===== src/rtl/byte_align.sv =====
// Serial sync-marker hunter and byte aligner for the deserializer front end.
// Optional inverted-stream detection is enabled by defining BYTE_ALIGN_POL_DET_EN.
module byte_align #(
    parameter logic [7:0]  SYNC_WORD   = 8'hA5,
    parameter int unsigned FRAME_BYTES = 4,
    parameter int unsigned LOCK_CNT    = 3,
    parameter int unsigned LOSS_CNT    = 2
) (
    input  logic       t_clk,
    input  logic       rst_n,
    input  logic       data_in,
    output logic [7:0] data_out,
    output logic       byte_valid,
    output logic       frame_start,
    output logic       locked,
    output logic [7:0] sync_err_cnt,
    output logic       polarity
);

    localparam int unsigned BC_W  = (FRAME_BYTES > 1) ? $clog2(FRAME_BYTES) : 1;
    localparam int unsigned CNT_W = 4;
    localparam logic [BC_W-1:0]  LAST_BYTE = BC_W'(FRAME_BYTES - 1);
    localparam logic [CNT_W-1:0] LOCK_TGT  = CNT_W'(LOCK_CNT);
    localparam logic [CNT_W-1:0] LOSS_TGT  = CNT_W'(LOSS_CNT);

    typedef enum logic [1:0] {
        HUNT   = 2'd0,
        VERIFY = 2'd1,
        LOCKED = 2'd2
    } state_e;

    state_e           state_q, state_d;
    logic [6:0]       sr_q, sr_d;
    logic [2:0]       bit_cnt_q, bit_cnt_d;
    logic [BC_W-1:0]  byte_cnt_q, byte_cnt_d;
    logic [CNT_W-1:0] good_q, good_d;
    logic [CNT_W-1:0] miss_q, miss_d;
    logic [7:0]       data_q, data_d;
    logic             valid_q, valid_d;
    logic             fstart_q, fstart_d;
    logic             locked_q, locked_d;
    logic [7:0]       err_q, err_d;
    logic             pol_q, pol_d;

    logic [7:0] nsr;
    logic [7:0] cmp;
    logic       boundary;
    logic       marker_slot;
    logic       hunt_hit;

    // Next-state and registered-output logic.
    always_comb begin
        state_d    = state_q;
        bit_cnt_d  = bit_cnt_q + 3'd1;
        byte_cnt_d = byte_cnt_q;
        good_d     = good_q;
        miss_d     = miss_q;
        data_d     = data_q;
        valid_d    = 1'b0;
        fstart_d   = 1'b0;
        locked_d   = locked_q;
        err_d      = err_q;
        pol_d      = pol_q;
        hunt_hit   = 1'b0;

        nsr         = {sr_q, data_in};
        sr_d        = nsr[6:0];
        cmp         = pol_q ? ~nsr : nsr;
        boundary    = (bit_cnt_q == 3'd7);
        marker_slot = boundary && (byte_cnt_q == LAST_BYTE);

        if (boundary) begin
            byte_cnt_d = (byte_cnt_q == LAST_BYTE) ? '0 : byte_cnt_q + BC_W'(1);
        end

        case (state_q)
            HUNT: begin
`ifdef BYTE_ALIGN_POL_DET_EN
                if (nsr == SYNC_WORD) begin
                    hunt_hit = 1'b1;
                    pol_d    = 1'b0;
                end else if (nsr == ~SYNC_WORD) begin
                    hunt_hit = 1'b1;
                    pol_d    = 1'b1;
                end
`else
                hunt_hit = (nsr == SYNC_WORD);
`endif
                if (hunt_hit) begin
                    state_d    = VERIFY;
                    bit_cnt_d  = 3'd0;
                    byte_cnt_d = '0;
                    good_d     = CNT_W'(1);
                end
            end
            VERIFY: begin
                if (marker_slot) begin
                    if (cmp == SYNC_WORD) begin
                        good_d = good_q + CNT_W'(1);
                        if (good_q + CNT_W'(1) == LOCK_TGT) begin
                            state_d  = LOCKED;
                            locked_d = 1'b1;
                            miss_d   = '0;
                        end
                    end else begin
                        state_d = HUNT;
                        good_d  = '0;
                    end
                end
            end
            LOCKED: begin
                if (marker_slot) begin
                    if (cmp == SYNC_WORD) begin
                        miss_d = '0;
                    end else begin
                        if (err_q != 8'hFF) begin
                            err_d = err_q + 8'd1;
                        end
                        // Enough consecutive misses means the bit alignment is gone.
                        if (miss_q + CNT_W'(1) == LOSS_TGT) begin
                            state_d  = HUNT;
                            locked_d = 1'b0;
                            miss_d   = '0;
                        end else begin
                            miss_d = miss_q + CNT_W'(1);
                        end
                    end
                end else if (boundary) begin
                    data_d   = cmp;
                    valid_d  = 1'b1;
                    fstart_d = (byte_cnt_q == '0);
                end
            end
            default: begin
                state_d = HUNT;
            end
        endcase
    end

    // State and output registers.
    always_ff @(posedge t_clk or negedge rst_n) begin
        if (!rst_n) begin
            state_q    <= HUNT;
            sr_q       <= '0;
            bit_cnt_q  <= '0;
            byte_cnt_q <= '0;
            good_q     <= '0;
            miss_q     <= '0;
            data_q     <= '0;
            valid_q    <= 1'b0;
            fstart_q   <= 1'b0;
            locked_q   <= 1'b0;
            err_q      <= '0;
            pol_q      <= 1'b0;
        end else begin
            state_q    <= state_d;
            sr_q       <= sr_d;
            bit_cnt_q  <= bit_cnt_d;
            byte_cnt_q <= byte_cnt_d;
            good_q     <= good_d;
            miss_q     <= miss_d;
            data_q     <= data_d;
            valid_q    <= valid_d;
            fstart_q   <= fstart_d;
            locked_q   <= locked_d;
            err_q      <= err_d;
            pol_q      <= pol_d;
        end
    end

    assign data_out     = data_q;
    assign byte_valid   = valid_q;
    assign frame_start  = fstart_q;
    assign locked       = locked_q;
    assign sync_err_cnt = err_q;
    assign polarity     = pol_q;

endmodule

===== config.mk =====
export PLATFORM = asap7
export DESIGN_NAME = byte_align
export DESIGN_NICKNAME = d
export VERILOG_FILES = /design/src/rtl/byte_align.sv
export SDC_FILE = /design/constraint.sdc
export NUM_CORES = 1
export LEC_CHECK = 0
export BUFFER_PORTS_ARGS = -buffer_cell BUFx2_ASAP7_75t_R
export CAP_MARGIN = 0
export CORE_ASPECT_RATIO = 0.7
export CORE_UTILIZATION = 51
export CORNER = TC
export CTS_CLUSTER_SIZE = 10
export DETAILED_ROUTE_END_ITERATION = 6
export PLACE_DENSITY_LB_ADDON = 0.12
export SETUP_SLACK_MARGIN = 2.0
export SYNTH_ARGS = -nofsm -noshare
export SYNTH_HDL_FRONTEND = slang
export SYNTH_SLANG_ARGS = --single-unit

===== constraint.sdc =====
# times in ps, capacitances in fF
create_clock -name t_clk -period 340 [get_ports t_clk]
set_input_delay 34 -clock t_clk [delete_from_list [all_inputs] [get_ports t_clk]]
set_output_delay 34 -clock t_clk [all_outputs]
set_load 0.5 [all_outputs]

==> results.md, run 1 <==
* Status: completed
* Antenna fix cells at 0
* H-tree depth reported by CTS at 2
* WP data arrival at 343 ps
* Area delta synth->final at 17.5%
* GPL Wtd Cong at 0.523
* Total CTS buffers at 5
* Cells after synthesis at 200
* Static Leak at 25.2 nW
* DPL Wire Length at 328 um
* Post-CTS Setup Inserts at 0
* Synthesized flop and latch total at 41
* P per Cell Area at 7440 nW/um^2
* Final Max Tran Viols at 0
* Synth warn at 1
* Total Power at 0.254 mW
* Wire per inst at 1.42 um
* Max FO, Critical Path at 8
* Cell with the most instances after synthesis: DFFASRHQNx1
* Worst Skew at 5.66 ps
* Post-CTS sizing at 0
* Crit-path slowest cell: DFFASRHQNx1
* Setup crit end kind: register
* Hold Crit Class: input port to asynchronous set/reset pin
* Ys flop type: DFFASRHQNx1
* Setup violators final at 0
* Slowest Stage Delay on Critical Path at 82 ps
* Final #Nets at 268
* Crit path buf inv count at 0
* Crit path max-delay family: simple AND/OR/NAND/NOR gates
* Final Hold Fails at 0
* # hold bufs at CTS at 2
* Latest clock arrival within the worst-skew pair at 55 ps
* Synth area leader: DFFASRHQNx1
* CTS Sinks at 41
* Fill cells at 325
* Critical Path Start Type: register
* Synthesized area per cell at 0.145 um^2
* Clk slew on worst S/H paths at 38 ps
* Post-Synthesis Cell Area at 29.1 um^2
* Top cells by area, synth: DFFASRHQNx1 53%, INVx1 5.7%, NAND2x1 5.7%
* Setup CP Type: register to register
* Least-Margin Pin Slew at 173 ps
* Drt first pass iters at 3
* Period utilization at 0.907
* Via count at 1,882
* Share of post-route cells with drive strength above 1 at 0.244
* Total grt overflow at 0
* CP Data Required Time at 375 ps
* Die width at 11.0 um
* Peak supply drop at 0.00385 V
* First-pass GRT wire length at 752 um
* Port bufs at 21
* GRT Resource Usage Total at 0.0639
* Maximum clock path buffer count at 2
* Critical path, cell by cell: OR4x1, OR2x6, OR3x1, OR4x1, OAI21x1
* Count of cell types in the netlist at 29
* Vias per cell at 6.03
* Drt total wl at 443 um
* DRC errors left at 0
* Die ar. at 91.7 um^2
* Vias in the first global route at 1,699
* Max Cap Viol at 0
* Clock root buffer: BUFx2
* Synth top cells by count: 41 x DFFASRHQNx1, 38 x INVx1, 19 x NAND2x1, 12 x OA21x2, 11 x OR3x1
* Total I/O pin count at 23
* Fmax at 3.24 GHz
* Post-route cell area at 34.1 um^2
* Most used cell, CP: OR4x1
* Final core area utilization at 0.613
* Post-synthesis sequential area ratio at 0.535
* TritonCTS clock tree: done
* Initial core utilization at 0.522
* R2r setup slk at 32 ps
* Core box area at 55.7 um^2
* Top cell type's share of synthesized area at 0.535
* Largest net degree at the start of global routing at 42
* Die height at 8.32 um
* Async set or reset register ratio after synthesis at 1.00
* Iter 0 DRT Violations at 38
* Placement row count at 23
* RSZ-0062 raised after global routing: false
* Max_slew headroom at 0.458
* Dpl cell area at 33.3 um^2
* Fin crit period at 308 ps
* Setup TNS at 0 ps
* Post-route ant nets at 0
path summary, 6_finish.rpt:
path | cells past startpoint | end | from
max | 5 | miss_q[1] | bit_cnt_q[0]
min reg2reg | 1 | sr_q[4] | sr_q[3]
min | 1 | data_out[5] | rst_n
max reg2reg | 5 | miss_q[1] | bit_cnt_q[0]
max in group asynchronous | 1 | good_q[3] | rst_n
min in group t_clk | 3 | sr_q[0] | data_in
cells in the final DEF, fill, tap and decap left out, types with 6 or more instances in the layout:
cell type | Yosys | layout
NOR2x1 | 7 | 7
OR4x1 | 7 | 7
NAND2x1 | 19 | 19
TIEHIx1 | 1 | 41
INVx1 | 38 | 38
AND3x1 | 9 | 9
AND2x2 | 9 | 9
DFFASRHQNx1 | 41 | 41
BUFx2 | 4 | 29
OR2x2 | 6 | 6
OA21x2 | 12 | 12
OAI21x1 | 7 | 7
OR3x1 | 11 | 11
final cells by class:
class                   count  area (um^2)  area share
flip-flops and latches     41         15.5       0.455
multi-input cells         113         11.3       0.331
tie cells                  42         1.84      0.0538
repair buffers             24         1.76      0.0517
inverters                  38         1.66      0.0487
well taps                  46         1.34      0.0393
clock buffers               7        0.612      0.0179
clock inverters             1       0.0729     0.00213
power by group:
group / total [mW] / switching (mW) / internal (mW) / leakage (nW)
combinational: 0.0507 / 0.0267 / 0.0240 / 17.6
clock: 0.0743 / 0.0454 / 0.0289 / 0.725
sequential: 0.129 / 0.0147 / 0.114 / 6.84
flip-flops by register name, summed over array words and instances (netlist names), 2 cells and up:
register and cells:
byte_cnt_q 2, miss_q 4, state_q 2, data_out 8, sr_q 7, sync_err_cnt 8
bit_cnt_q 3, good_q 4
per-stage QoR:
step                      worst slack, ps  hold WS [ps]  std cells
final                                31.5          6.04        312
after detailed placement             36.2          44.4        302
after global placement               40.6          44.2        302
after CTS                            32.7          8.81        312
after floorplan                      48.2          12.8        240
after global routing                 26.8          9.80        312
layer usage:
| layer | global-route usage | routed length [um] | vias up |
|---|---|---|---|
| M7 | 0 | 0 | - |
| M6 | 0 | 0 | 0 |
| M5 | 0.0226 | 17 | 0 |
| M4 | 0.0210 | 37 | 24 |
| M3 | 0.110 | 194 | 87 |
| M2 | 0.162 | 194 | 1036 |
| M1 | - | - | 735 |
cells by family after synthesis:
family / share of synthesized area
AOI/OAI and AO/OA: 0.128
xor gates and xnor gates: 0.0171
buffers and inverters: 0.0732
DFF: 0.535
other: 0.00301
and+or+nand+nor: 0.244
Power figures use the tool's default switching activity.
==> inputs of run 2 (changes only) <==
CORE_MARGIN = 1.2   (was default)
==> run 2 against run 1 <==
Net effect: maximum frequency grew 0.31%; total power grew 0.52%; setup slack gained 0.95 ps; final cell count shrank 0.64%; sequential cell count is the same; count of clock-buffer cells in the layout shrank 1; clock skew shrank 0.45 ps; register-to-register slack is essentially flat; combinational power is essentially flat.
==> results.md, run 2 (synthesized netlist as in run 1, its figures left out) <==
* Status: completed (unchanged)
* Clock share of power at 0.298 (was 0.292)
* Final core area utilization at 0.640 (was 0.613)
* Cell internal pwr at 0.166 mW (was 0.167 mW)
* Fin crit period at 308 ps (about the same)
* Die width at 11.4 um (was 11.0 um)
* WL M2 at 197 um (was 194 um)
* Final Hold Fails at 0 (unchanged)
* M3 Routed Length at 197 um (was 194 um)
* Total grt overflow at 0 (unchanged)
* Vias in the first global route at 1,708 (was 1,699)
* Placement row count at 22 (was 23)
* Crit-path slowest cell: DFFASRHQNx1 (unchanged)
* Post-route cell area at 34.1 um^2 (about the same)
* Latest clock arrival within the worst-skew pair at 56 ps (was 55 ps)
* P per Cell Area at 7490 nW/um^2 (was 7440 nW/um^2)
* Gate power share at 0.199 (was 0.200)
* Iter 0 DRT Violations at 15 (was 38)
* Fmax at 3.25 GHz (was 3.24 GHz)
* Share of total power in sequential cells at 0.503 (was 0.508)
* Setup CP Type: register to register (unchanged)
* Max_slew headroom at 0.455 (was 0.458)
* Via count at 1,881 (was 1,882)
* Area delta synth->final at 17.3% (was 17.5%)
* Least-Margin Pin Slew at 174 ps (was 173 ps)
* Clk slew on worst S/H paths at 39 ps (was 38 ps)
* CP Data Required Time at 378 ps (was 375 ps)
* Die ar. at 99.6 um^2 (was 91.7 um^2)
* Post-route ant nets at 0 (unchanged)
* Slowest Stage Delay on Critical Path at 82 ps (about the same)
* Core box area at 53.2 um^2 (was 55.7 um^2)
* Psw at 0.0897 mW (was 0.0869 mW)
* Period utilization at 0.905 (was 0.907)
* First-pass GRT wire length at 746 um (was 752 um)
* Pre-CTS WS at 37.0 ps (was 36.2 ps)
* Total CTS buffers at 5 (unchanged)
* M4 wire len at 32 um (was 37 um)
* Drt total wl at 444 um (was 443 um)
* DRC errors left at 0 (unchanged)
* Switching share of power at 0.351 (was 0.342)
* Max FO, Critical Path at 8 (unchanged)
* Max Cap Viol at 0 (unchanged)
* Antenna fix cells at 0 (unchanged)
* Critical Path Start Type: register (unchanged)
* Peak supply drop at 0.00332 V (was 0.00385 V)
* Wire per inst at 1.43 um (was 1.42 um)
* GRT Resource Usage Total at 0.0563 (was 0.0639)
* Setup crit end kind: register (unchanged)
* Die height at 8.72 um (was 8.32 um)
* Most used cell, CP: OR4x1 (unchanged)
* Share of post-route cells with drive strength above 1 at 0.244 (unchanged)
* Static Leak at 25.2 nW (about the same)
* H-tree depth reported by CTS at 2 (unchanged)
* Vias per cell at 6.07 (was 6.03)
* Critical path, cell by cell: OR4x1, OR2x6, OR3x1, OR4x1, AOI21x1 (was OR4x1, OR2x6, OR3x1, OR4x1, OAI21x1)
* CTS Sinks at 41 (unchanged)
* R2r setup slk at 32 ps (about the same)
* Hold Crit Class: input port to asynchronous set/reset pin (unchanged)
* Port bufs at 21 (unchanged)
* GPL Wtd Cong at 0.538 (was 0.523)
* Final #Nets at 268 (unchanged)
* Post-route setup slack at 32.5 ps (was 31.5 ps)
* Largest net degree at the start of global routing at 42 (unchanged)
* Total I/O pin count at 23 (unchanged)
* Most frequent cells in the layout: 41 x DFFASRHQNx1, 41 x TIEHIx1, 38 x INVx1, 28 x BUFx2, 19 x NAND2x1 (was 41 x DFFASRHQNx1, 41 x TIEHIx1, 38 x INVx1, 29 x BUFx2, 19 x NAND2x1)
* Dpl cell area at 33.3 um^2 (about the same)
* Worst Skew at 5.20 ps (was 5.66 ps)
* RSZ-0062 raised after global routing: false (unchanged)
* Setup violators final at 0 (unchanged)
* Setup TNS at 0 ps (unchanged)
* Drt first pass iters at 4 (was 3)
* TritonCTS clock tree: done (unchanged)
* DPL Wire Length at 325 um (was 328 um)
* Maximum clock path buffer count at 2 (unchanged)
* Clock root buffer: BUFx2 (unchanged)
* WP data arrival at 345 ps (was 343 ps)
* Final Max Tran Viols at 0 (unchanged)
* Initial core utilization at 0.546 (was 0.522)
* Fill cells at 309 (was 325)
==> run 2: changes by cell type in the layout (fill, tap and decap cells not counted), sizes merged <==
cell and change:
BUF -1, INV +1
==> run 2: path summary, 6_finish.rpt <==
check / from / cells after the start / end
max: bit_cnt_q[0] / 5 / sync_err_cnt[3]
max in group asynchronous: rst_n / 1 / state_q[1]
max reg2reg: bit_cnt_q[0] / 5 / sync_err_cnt[3]
min reg2reg: sr_q[0] / 1 / sr_q[1]
min: rst_n / 1 / good_q[1]
min in group t_clk: data_in / 3 / sr_q[0]
==> run 2: layout make-up <==
class,count,area [um^2],area share
Sequential cell,41,15.5,0.456
Multi-Input combinational cell,113,11.3,0.332
Tie cell,42,1.84,0.0539
Timing Repair Buffer,24,1.76,0.0517
Inverter,38,1.66,0.0487
Tap cell,44,1.28,0.0376
Clock buffer,6,0.539,0.0158
Clock inverter,2,0.160,0.00470
==> run 2: per-stage QoR <==
stage	hold slack, ps	power, mW	std cells
floorplan	12.8	0.175	240
global placement	43.7	0.182	300
detailed placement	44.0	0.182	300
CTS	8.19	0.257	310
global route	7.33	0.265	310
finish	5.36	0.255	310
==> run 2: layer usage <==
metal  share of wire  vias to the layer above  track usage
M6                 0                        0            0
M3              0.44                       91       0.0991
M2              0.44                     1032        0.138
M4             0.072                       23       0.0192
M1                 -                      735            -
M7                 0                        -            0
M5             0.036                        0       0.0213
==> run 2: worst max-delay path: cells and delay by family (launching register included) <==
family / cells / cell delay, ps
and+or+nand+nor: 4 / 193
DFF: 1 / 82
AOI/OAI and AO/OA: 1 / 13
==> run 2: what timing repair did <==
action | in CTS | in global routing
hold endpoints to repair | 1 | 0
setup buffers | 0 | 0
resized for setup | 0 | 0
hold buffers | 2 | 0
==> run 2: power by group through the flow <==
| stage | clock (mW) | sequential, mW | combinational (mW) |
|---|---|---|---|
| 5_1_grt | 0.0821 | 0.130 | 0.0537 |
| 4_1_cts | 0.0776 | 0.129 | 0.0507 |
| 6_report | 0.0762 | 0.129 | 0.0508 |
| 2_1_floorplan | 0 | 0.131 | 0.0435 |
| 3_5_place_dp | 0 | 0.133 | 0.0499 |
| 3_3_place_gp | 0 | 0.132 | 0.0499 |
